## src/rtl/pipelined_alu.sv

```systemverilog
// Two-stage valid/ready pipelined ALU: S1 registers the request, S2 registers result and flags.
// Define PIPE_ALU_SHIFT_EN to build the SLL/SRL/SRA shifter; without it those opcodes are illegal.
module pipelined_alu #(
    parameter int N = 32
) (
    input  logic         clk,
    input  logic         rst,
    input  logic         in_valid,
    output logic         in_ready,
    input  logic [3:0]   op,
    input  logic [N-1:0] a,
    input  logic [N-1:0] b,
    output logic         out_valid,
    input  logic         out_ready,
    output logic [N-1:0] w,
    output logic         zero,
    output logic         neg,
    output logic         carry,
    output logic         ovf,
    output logic         illegal
);
    localparam int STAGES = 2;

`ifdef PIPE_ALU_SHIFT_EN
    localparam int SHW = $clog2(N);
`endif

    typedef struct packed {
        logic [3:0]   op;
        logic [N-1:0] a;
        logic [N-1:0] b;
    } req_t;

    typedef struct packed {
        logic [N-1:0] w;
        logic         zero;
        logic         neg;
        logic         carry;
        logic         ovf;
        logic         illegal;
    } res_t;

    // Idle result presented after reset: w=0 so zero=1, all other flags clear.
    localparam res_t RES_RST = {{N{1'b0}}, 1'b1, 4'b0000};

    logic [STAGES:1] vld_pipe_q, vld_pipe_d;
    req_t            req_q, req_d;
    res_t            res_q, res_d, res_c;
    logic            adv2, accept, move;
    logic [N:0]      sum_ext, dif_ext;

    assign adv2     = !vld_pipe_q[2] || out_ready;
    assign in_ready = !vld_pipe_q[1] || adv2;
    assign accept   = in_valid && in_ready;
    assign move     = vld_pipe_q[1] && adv2;

    // Carry-out of the add, and no-borrow of the subtract as a + ~b + 1.
    assign sum_ext = {1'b0, req_q.a} + {1'b0, req_q.b};
    assign dif_ext = {1'b0, req_q.a} + {1'b0, ~req_q.b} + {{N{1'b0}}, 1'b1};

    always_comb begin
        res_c = '0;
        case (req_q.op)
            4'b0000: begin
                res_c.w     = sum_ext[N-1:0];
                res_c.carry = sum_ext[N];
                res_c.ovf   = (req_q.a[N-1] == req_q.b[N-1]) && (sum_ext[N-1] != req_q.a[N-1]);
            end
            4'b0001: begin
                res_c.w     = dif_ext[N-1:0];
                res_c.carry = dif_ext[N];
                res_c.ovf   = (req_q.a[N-1] != req_q.b[N-1]) && (dif_ext[N-1] != req_q.a[N-1]);
            end
            4'b0010: res_c.w = req_q.a & req_q.b;
            4'b0011: res_c.w = req_q.a | req_q.b;
            4'b0100: res_c.w = req_q.a ^ req_q.b;
            4'b0101: res_c.w = {{(N-1){1'b0}}, $signed(req_q.a) < $signed(req_q.b)};
            4'b0110: res_c.w = {{(N-1){1'b0}}, req_q.a < req_q.b};
`ifdef PIPE_ALU_SHIFT_EN
            4'b1000: res_c.w = req_q.a << req_q.b[SHW-1:0];
            4'b1001: res_c.w = req_q.a >> req_q.b[SHW-1:0];
            4'b1010: res_c.w = $unsigned($signed(req_q.a) >>> req_q.b[SHW-1:0]);
`endif
            default: res_c.illegal = 1'b1;
        endcase
        res_c.zero = (res_c.w == '0);
        res_c.neg  = res_c.w[N-1];
    end

    // S2 loads whenever it is free or draining; its data only changes on an S1->S2 move.
    always_comb begin
        vld_pipe_d[1] = accept || (vld_pipe_q[1] && !move);
        vld_pipe_d[2] = adv2 ? vld_pipe_q[1] : vld_pipe_q[2];
        req_d         = accept ? {op, a, b} : req_q;
        res_d         = move ? res_c : res_q;
    end

    always_ff @(posedge clk or posedge rst) begin
        if (rst) begin
            vld_pipe_q <= '0;
            req_q      <= '0;
            res_q      <= RES_RST;
        end else begin
            vld_pipe_q <= vld_pipe_d;
            req_q      <= req_d;
            res_q      <= res_d;
        end
    end

    assign out_valid = vld_pipe_q[2];
    assign w         = res_q.w;
    assign zero      = res_q.zero;
    assign neg       = res_q.neg;
    assign carry     = res_q.carry;
    assign ovf       = res_q.ovf;
    assign illegal   = res_q.illegal;
endmodule

```

## config.mk

```make
export PLATFORM = ihp-sg13g2
export DESIGN_NAME = pipelined_alu
export DESIGN_NICKNAME = d
export VERILOG_FILES = /design/src/rtl/pipelined_alu.sv
export SDC_FILE = /design/constraint.sdc
export NUM_CORES = 1
export LEC_CHECK = 0
export ABC_AREA = 1
export BUFFER_PORTS_ARGS = -buffer_cell sg13g2_buf_2
export CAP_MARGIN = 20
export CELL_PAD_IN_SITES_DETAIL_PLACEMENT = 2
export CELL_PAD_IN_SITES_GLOBAL_PLACEMENT = 2
export CORE_MARGIN = 20
export CORE_UTILIZATION = 33
export CTS_CLUSTER_SIZE = 5
export DETAILED_ROUTE_END_ITERATION = 6
export HOLD_SLACK_MARGIN = 0.02
export PLACE_DENSITY = 0.84
export SLEW_MARGIN = 15
export SYNTH_ARGS = -nofsm -noshare
export SYNTH_HDL_FRONTEND = slang
export SYNTH_SLANG_ARGS = --single-unit
```

## constraint.sdc

```tcl
create_clock -name clk -period 3.2 [get_ports clk]
set_input_delay 0.64 -clock clk [delete_from_list [all_inputs] [get_ports clk]]
set_output_delay 0.64 -clock clk [all_outputs]
set_load 0.02 [all_outputs]
```

==> results.toml, run 1 <==
[global_routing]
grt.overflow.total = 0
metal2_usage_pct = 22.7
metal4_usage_pct = 0.305
grt_max_degree = 17
top_usage_layer = "Metal2"
grt_antenna_before_repair = 0
grt_pass1_vias = 8843
grt_use_metal3_pct = 13.5
grt_pass1_wl_um = 60600
grtUsageTotal_pct = 8.86

[sta]
drv_fanout = 1
finalHoldWorstSlack_ns = 0.297
relSlewSlack_pct = 83.9
finalWorstSetupSlack_ns = -0.443
fin_crit_ns = 3.64
slew_viol_final = 0
setup_viol = 12
post-route-period-util_pct = 114
skew_ns = 0.0204
fmax_mhz = 274
hold_violations = 0
tightest_slew_ns = 0.403
rsz0062_at_grt = "yes"

[die]
die_h_um = 242
core_um2 = 39700
start_util_pct = 34.0
dieArea_um2 = 58700
taps = 0
io_pins = 111
std_cell_rows = 52
die_width_um = 242

[power_and_ir_drop]
total_power_w = 0.00490
irDropWorstVdd_mv = 5.69
pwr_density_cell_nw_per_um2 = 291
power_leakage_nw = 1490

[outcome]
status = "complete, but fails checks"
violations = "max-fanout violations, negative setup slack"

[setup_path]
required_ns = 3.39
crit_type = "reg2reg"
cp.arrival_ns = 3.83
critPathMaxStageDelay_ns = 0.19
end_kind = "flip-flop"
crit_top_cell = "nand2_2"
crit_slowest_cell = "dfrbpq_2"
crit_path_max_fanout = 4
crit_path_start_kind = "flip-flop"

[yosys]
synthTopCellsByArea = "dfrbpq_1, nor2_1, nand2_1"
syn_area_um2 = 13500
synth-simple-area-share_pct = 32.4
synth-seq-area-share_pct = 38.5
yosys_register_bits = 106
syn_avg_cell_area_um2 = 13.0
synth_fp_nets = 1110
synthMuxAreaShare_pct = 5.83
synth_cells = 1038
synth_cell_types = 31
yosys.area_share.xor_xnor_pct = 1.61
synth_top_area_cell = "dfrbpq_1"
synth_comb_area_leader = "simple AND/OR/NAND/NOR gates"
yosysWarnings = 1
synth_top_area_share_pct = 38.5
synth-compound-area-share_pct = 13.2

[routing]
drt_iter0_drc = 420
wl_per_cell_um = 30.1
wirelength_um = 41300
drtPass1Iterations = 4
via_count = 8265
viasPerCell = 6.02
ant_nets = 0
drc_errors = 0

[finish]
drive_gt1_share_pct = 20.3
n_fill_cell = 2801
layout_common_cells = "buf_1, inv_1, nor2_1"
regArea_um2 = 5200
finalNetCount = 1440
diodes = 0
layout_commonest_cell = "buf_1"
synthToLayoutAreaGrowth_pct = 24.5
multiInputGateArea_um2 = 7320

[cts]
path_clk_slew_ns = 0.03
cts_made_buffers = 17
clk_latency_ns = 0.32
clockBufferDepth = 2
cts_max_level = 4
cts_tree = "built"
root_buffer = "buf_8"
holdBufCountCts = 0
clkSinkCount = 106

[placement]
io_buffers = 110
gp_congestion = 0.488
dp_hpwl_um = 30700

[worst_hold_path]
hold_path_class = "reg2reg"

[job]
drv_cap = 0
-- final cells by class --
type	count	share of cell area [%]
multi-input combinational	754	43.5
clock inverter	6	0.194
timing repair buffer	344	16.1
clock buffer	17	4.46
inverter	145	4.79
sequential	106	30.9
-- per-layer routing --
metal / wire, um / up-vias / share of wire [%]
Metal5: 0 / - / 0
Metal4: 1510 / 0 / 3.7
Metal3: 17000 / 187 / 41
Metal2: 22700 / 3951 / 55
Metal1: - / 4127 / -
-- flip-flops by register name (all words and copies together), names as in the netlist --
| signal | flops |
|---|---|
| req_q | 68 |
| ovf | 1 |
| w | 32 |
| carry | 1 |
| zero | 1 |
| illegal | 1 |
| vld_pipe_q | 2 |
-- critical path: cells and delay by family (launching register included) --
kind / cells / cell delay, ns
compound gates: 2 / 0.16
buf+inv: 3 / 0.20
flops: 1 / 0.19
simple gates: 48 / 2.97
-- synthesized netlist by cell type --
| library cell | number |
|---|---|
| and2_1 | 4 |
| a21oi_2 | 7 |
| inv_2 | 3 |
| o21ai_1 | 39 |
| nor2b_2 | 5 |
| nand2_1 | 139 |
| nor2_2 | 17 |
| nand3b_1 | 7 |
| xnor2_1 | 15 |
| nor2_1 | 146 |
| inv_1 | 140 |
| mux2_1 | 39 |
| buf_8 | 6 |
| nor4_1 | 3 |
| dfrbpq_1 | 106 |
| inv_4 | 2 |
| nand2b_2 | 2 |
| mux2_2 | 4 |
| nand4_1 | 8 |
| buf_4 | 1 |
| nand2_2 | 65 |
| a221oi_1 | 6 |
| a21o_1 | 3 |
| a22oi_1 | 23 |
| a21oi_1 | 105 |
| nor3_1 | 7 |
| buf_1 | 26 |
| nor2b_1 | 8 |
| nand3_1 | 87 |
| nand2b_1 | 14 |
| nor3_2 | 1 |
-- through the flow --
stage | area [um^2] | utilization, % | setup TNS (ns) | cells | setup slack [ns]
global placement | 15400 | 38.9 | -0.427 | 1293 | -0.257
global route | 16800 | 42.3 | -8.44 | 1372 | -0.793
detailed placement | 15400 | 38.9 | -2.28 | 1293 | -0.424
CTS | 16600 | 41.7 | -2.39 | 1350 | -0.335
finish | 16800 | 42.3 | -3.60 | 1372 | -0.443
floorplan | 13500 | - | 0 | 1038 | 0.165
-- repair_timing --
item | CTS | global route
cloned | 0 | 0
resized for setup | 27 | 22
setup buffers | 38 | 35
setup endpoints to repair | 11 | 16
pin swaps | 20 | 21
-- final timing paths --
check | from | to | slack, ns | cells after the start
worst max-delay path | req_q[1]$_DFFE_PP0P_ | zero$_DFFE_PP1P_ | -0.44 | 53
worst min-delay path | w[0]$_DFFE_PP0P_ | w[0]$_DFFE_PP0P_ | 0.30 | 2
worst max register to register | req_q[1]$_DFFE_PP0P_ | zero$_DFFE_PP1P_ | -0.44 | 53
worst min register to register | w[0]$_DFFE_PP0P_ | w[0]$_DFFE_PP0P_ | 0.30 | 2
max in group asynchronous | rst | req_q[66]$_DFFE_PP0P_ | 1.77 | 5
min in group asynchronous | rst | req_q[55]$_DFFE_PP0P_ | 0.90 | 3
-- power breakdown --
group,internal (W),total [W],switching [W]
registers,0.00206,0.00217,0.000111
logic,0.000605,0.00155,0.000948
clock network,0.000756,0.00118,0.000422
-- logic make-up after synthesis --
family,count (synthesis)
simple gates,513
flops,106
xor+xnor,15
compound gates,183
mux,43
buf+inv,178
No activity file was read; power rests on OpenSTA's default activity.
==> run 2, diff against run 1 <==
BUFFER_PORTS_ARGS = -buffer_cell sg13g2_buf_1   (was -buffer_cell sg13g2_buf_2)
PLACE_DENSITY = default   (was 0.84)
PLACE_DENSITY_LB_ADDON = 0.1   (was default)
==> results.toml, run 2 (synthesized netlist as in run 1, its figures left out) <==
[outcome]
status = "complete, but fails checks"
violations = "max-fanout violations, negative setup slack"

[routing]
via_count = 8030
ant_nets = 0
wl_per_cell_um = 27.8
viasPerCell = 5.68
drt_iter0_drc = 302
drtPass1Iterations = 4
drc_errors = 0
wirelength_um = 39300

[sta]
fin_crit_ns = 3.51
fmax_mhz = 285
slew_viol_final = 0
finalWorstSetupSlack_ns = -0.309
relSlewSlack_pct = 80.9
post-route-period-util_pct = 110
tightest_slew_ns = 0.478
tns_ns = -1.46
setup_viol = 10
rsz0062_at_grt = "yes"
hold_violations = 0
finalHoldWorstSlack_ns = 0.296
skew_ns = 0.0270
drv_fanout = 1

[cts]
path_clk_slew_ns = 0.03
clkSinkCount = 106
holdBufCountCts = 0
cts_max_level = 4
clk_latency_ns = 0.32
cts_tree = "built"
cts_made_buffers = 17
root_buffer = "buf_8"
clockBufferDepth = 2

[die]
io_pins = 111
core_um2 = 39700
start_util_pct = 34.0
taps = 0
die_width_um = 242
die_h_um = 242
dieArea_um2 = 58700
std_cell_rows = 52

[finish]
synthToLayoutAreaGrowth_pct = 25.8
top_register = "req_q"
layout_common_cells = "buf_1, inv_1, nor2_1"
layout_commonest_cell = "buf_1"
largest_register_ff_count = 68
drive_gt1_share_pct = 13.5
finalNetCount = 1481
fin_util_pct = 42.8
diodes = 0

[global_routing]
grt_max_degree = 17
grt_antenna_before_repair = 0
grtUsageTotal_pct = 8.92
grt_pass1_vias = 8891
grt.overflow.total = 0
grt_pass1_wl_um = 61000

[placement]
dp_hpwl_um = 30000
gp_congestion = 0.487
post-place-ws_ns = -0.334
io_buffers = 110

[setup_path]
end_kind = "flip-flop"
crit_slowest_cell = "dfrbpq_2"
crit_path_start_kind = "flip-flop"
required_ns = 3.40
crit_top_cell = "nand3_1"
cp.arrival_ns = 3.71
crit_type = "reg2reg"
crit_path_max_fanout = 3
critPathMaxStageDelay_ns = 0.20

[worst_hold_path]
hold_path_class = "reg2reg"

[power_and_ir_drop]
irDropWorstVdd_mv = 8.24
power_leakage_nw = 1460
pwr_density_cell_nw_per_um2 = 287

[job]
drv_cap = 0
[run 2: cell types whose count changed in the layout (fill, tap and decap cells not counted)]
| cell | previous run | this run |
|---|---|---|
| nand2_1 | 124 | 115 |
| nor2b_2 | 7 | 8 |
| buf_8 | 1 | 2 |
| buf_1 | 226 | 369 |
| nand2_2 | 80 | 89 |
| a21oi_2 | 17 | 18 |
| buf_2 | 118 | 15 |
| dfrbpq_2 | 3 | 6 |
| a21oi_1 | 95 | 94 |
| dfrbpq_1 | 103 | 100 |
| nor2b_1 | 6 | 5 |
[run 2: area by class of cell]
class	instances	area, um^2
Fill cell	2821	22700
Multi-Input combinational cell	754	7360
Sequential cell	106	5200
Timing Repair Buffer	385	2840
Inverter	145	806
Clock buffer	17	749
Clock inverter	6	32.7
[run 2: critical path: cells and delay by family, from the launching register on]
| kind | cells | cell delay [ns] |
|---|---|---|
| XOR/XNOR | 1 | 0.12 |
| buffers and inverters | 3 | 0.28 |
| flip-flops | 1 | 0.20 |
| AND/OR/NAND/NOR | 32 | 2.58 |
| AO/OA/AOI/OAI | 3 | 0.21 |
[run 2: path summary, 6_finish.rpt]
| check | startpoint | end | slack (ns) | depth (start not counted) |
|---|---|---|---|---|
| worst max register to register | req_q[1]$_DFFE_PP0P_ | zero$_DFFE_PP1P_ | -0.31 | 39 |
| min in group asynchronous | rst | req_q[56]$_DFFE_PP0P_ | 0.77 | 2 |
| worst min-delay path | illegal$_DFFE_PP0P_ | illegal$_DFFE_PP0P_ | 0.30 | 2 |
| worst max-delay path | req_q[1]$_DFFE_PP0P_ | zero$_DFFE_PP1P_ | -0.31 | 39 |
| max in group asynchronous | rst | w[31]$_DFFE_PP0P_ | 1.76 | 5 |
| worst min register to register | illegal$_DFFE_PP0P_ | illegal$_DFFE_PP0P_ | 0.30 | 2 |
[run 2: metal layers]
| layer | GRT usage (%) | up-vias | routed length, um |
|---|---|---|---|
| Metal5 | 0 | - | 0 |
| Metal4 | 0.268 | 0 | 857 |
| Metal3 | 14.4 | 107 | 17500 |
| Metal2 | 21.9 | 3718 | 20900 |
| Metal1 | - | 4205 | - |
[run 2: per-stage QoR]
stage	instances	cell area (um^2)	total power (W)
after floorplan	1038	13500	0.00305
after global placement	1317	15400	0.00350
after detailed placement	1317	15400	0.00354
after CTS	1402	16800	0.00483
after global routing	1413	17000	0.00515
final	1413	17000	0.00487
[run 2: what timing repair did]
action / in CTS / in global routing
setup buffers: 64 / 25
pin swaps: 25 / 22
setup endpoints to repair: 9 / 16
gates resized for setup: 25 / 39
[run 2: report_power, final]
group	switching [W]	total (W)	internal [W]
Combinational	0.000927	0.00153	0.000600
Sequential	0.000103	0.00216	0.00206
Clock	0.000421	0.00118	0.000756
Total	0.00145	0.00487	0.00341
==> run 3, diff against run 2 <==
MAX_ROUTING_LAYER = Metal4   (was default)
==> results.toml, run 3 (synthesized netlist as in run 1, its figures left out) <==
[sta]
post-route-period-util_pct = 109
hold_violations = 0
drv_fanout = 1
slew_viol_final = 0
setup_viol = 9
fin_crit_ns = 3.50
tightest_slew_ns = 0.472
relSlewSlack_pct = 81.2
finalWorstSetupSlack_ns = -0.300
rsz0062_at_grt = "yes"
fmax_mhz = 286
skew_ns = 0.0268

[finish]
finalNetCount = 1481
n_fill_cell = 2822
stdcell_count = 1413
layout_common_cells = "buf_1, inv_1, nor2_1"
layout_commonest_cell = "buf_1"
top_register = "req_q"
largest_register_ff_count = 68
stdcell_area_um2 = 17000
drive_gt1_share_pct = 13.4
diodes = 0
synthToLayoutAreaGrowth_pct = 26.0

[routing]
wirelength_um = 39300
drc_errors = 0
drt_iter0_drc = 300
viasPerCell = 5.64
ant_nets = 0
wl_per_cell_um = 27.8
via_count = 7975
drtPass1Iterations = 4

[cts]
cts_max_level = 4
clk_latency_ns = 0.32
cts_tree = "built"
holdBufCountCts = 0
path_clk_slew_ns = 0.03
root_buffer = "buf_8"
cts_made_buffers = 17
clkSinkCount = 106
clockBufferDepth = 2

[global_routing]
grtUsageTotal_pct = 12.3
grt_antenna_before_repair = 0
grt_max_degree = 17
grt_pass1_vias = 8988
grt_pass1_wl_um = 61100
grt.overflow.total = 0

[setup_path]
required_ns = 3.40
cp-startpoint = "req_q[1]$_DFFE_PP0P_"
end_kind = "flip-flop"
critPathMaxStageDelay_ns = 0.20
r2r_slack_ns = -0.30
r2r_end = "zero$_DFFE_PP1P_"
crit_path_start_kind = "flip-flop"
cp.arrival_ns = 3.70
crit_slowest_cell = "dfrbpq_2"
worstReg2RegStart = "req_q[1]$_DFFE_PP0P_"
endpoint = "zero$_DFFE_PP1P_"
crit_top_cell = "nand3_1"
crit_type = "reg2reg"
reg2reg_depth = 39
crit_path_max_fanout = 3

[power_and_ir_drop]
p_clk_share_pct = 24.2
pwr_density_cell_nw_per_um2 = 287
p_sw_w = 0.00145
p_int_w = 0.00342
sequentialPowerShare_pct = 44.3
power_leakage_nw = 1460
power_switching_share_pct = 29.8
irDropWorstVdd_mv = 8.24
combPwrFrac_pct = 31.5

[die]
io_pins = 111
die_width_um = 242
dieArea_um2 = 58700
die_h_um = 242
std_cell_rows = 52
start_util_pct = 34.0
core_um2 = 39700
taps = 0

[outcome]
violations = "max-fanout violations, negative setup slack"
status = "complete, but fails checks"

[job]
drv_cap = 0

[worst_hold_path]
hold_path_class = "reg2reg"

[placement]
io_buffers = 110
placed_cell_area_um2 = 15400
dp.cells = 1317
gp_congestion = 0.601
dp_hpwl_um = 30000
[run 3: cell count changes in the layout (fill, tap and decap cells not counted), moves of 3 or more]
cell,before,now
buf_1,369,365
a21oi_1,94,97
a21oi_2,18,15
buf_8,2,5
[run 3: worst min-delay path by stage]
| stage | from | end | slack [ns] | cells after the start |
|---|---|---|---|---|
| CTS | illegal$_DFFE_PP0P_ | illegal$_DFFE_PP0P_ | 0.30 | 2 |
| floorplan | req_q[54]$_DFFE_PP0P_ | req_q[54]$_DFFE_PP0P_ | 0.29 | 2 |
| global placement | illegal$_DFFE_PP0P_ | illegal$_DFFE_PP0P_ | 0.28 | 2 |
| finish | illegal$_DFFE_PP0P_ | illegal$_DFFE_PP0P_ | 0.29 | 2 |
| global route | illegal$_DFFE_PP0P_ | illegal$_DFFE_PP0P_ | 0.31 | 2 |
| detailed placement | illegal$_DFFE_PP0P_ | illegal$_DFFE_PP0P_ | 0.29 | 2 |
[run 3: power groups by stage]
stage / combinational, W / sequential, W / clock (W)
floorplan: 0.000831 / 0.00222 / 0
global placement: 0.00133 / 0.00217 / 0
detailed placement: 0.00137 / 0.00218 / 0
CTS: 0.00146 / 0.00216 / 0.00120
global route: 0.00171 / 0.00218 / 0.00126
finish: 0.00154 / 0.00216 / 0.00118
[run 3: area by class of cell]
cell class                      instances  area (um^2)  share of cell area (%)
Multi-Input combinational cell        754         7330                    43.1
Sequential cell                       106         5200                    30.6
Timing Repair Buffer                  385         2890                    17.0
Inverter                              145          806                    4.74
Clock buffer                           17          749                    4.40
Clock inverter                          6         32.7                   0.192
[run 3: critical path, delay by kind of cell (launching register included)]
family / cells / cell delay [ns]
XOR/XNOR: 1 / 0.12
AND/OR/NAND/NOR: 32 / 2.56
flip-flops: 1 / 0.20
AO/OA/AOI/OAI: 4 / 0.33
buffers and inverters: 2 / 0.17
[run 3: repair_timing]
action                     in CTS  in global routing
pin swaps                      25                 22
gates resized for setup        25                 39
setup endpoints to repair       9                 16
setup buffers                  64                 24
hold endpoints to repair        0                  0
[run 3: per-layer routing]
layer / vias to the layer above / track usage, % / routed length, um
Metal1: 4206 / - / -
Metal2: 3685 / 21.9 / 21200
Metal3: 84 / 14.3 / 17400
Metal4: 0 / 0.275 / 625
Metal5: - / - / 0
[run 3: metrics by stage]
stage | setup slack (ns) | util [%] | TNS, ns | total power, W | hold WS (ns)
2_1_floorplan | 0.165 | - | 0 | 0.00305 | 0.287
3_3_place_gp | -0.293 | 38.9 | -1.28 | 0.00350 | 0.283
3_5_place_dp | -0.334 | 38.9 | -1.95 | 0.00354 | 0.289
4_1_cts | -0.194 | 42.2 | -0.903 | 0.00483 | 0.299
5_1_grt | -0.621 | 42.8 | -5.35 | 0.00516 | 0.312
6_report | -0.300 | 42.8 | -1.43 | 0.00488 | 0.293
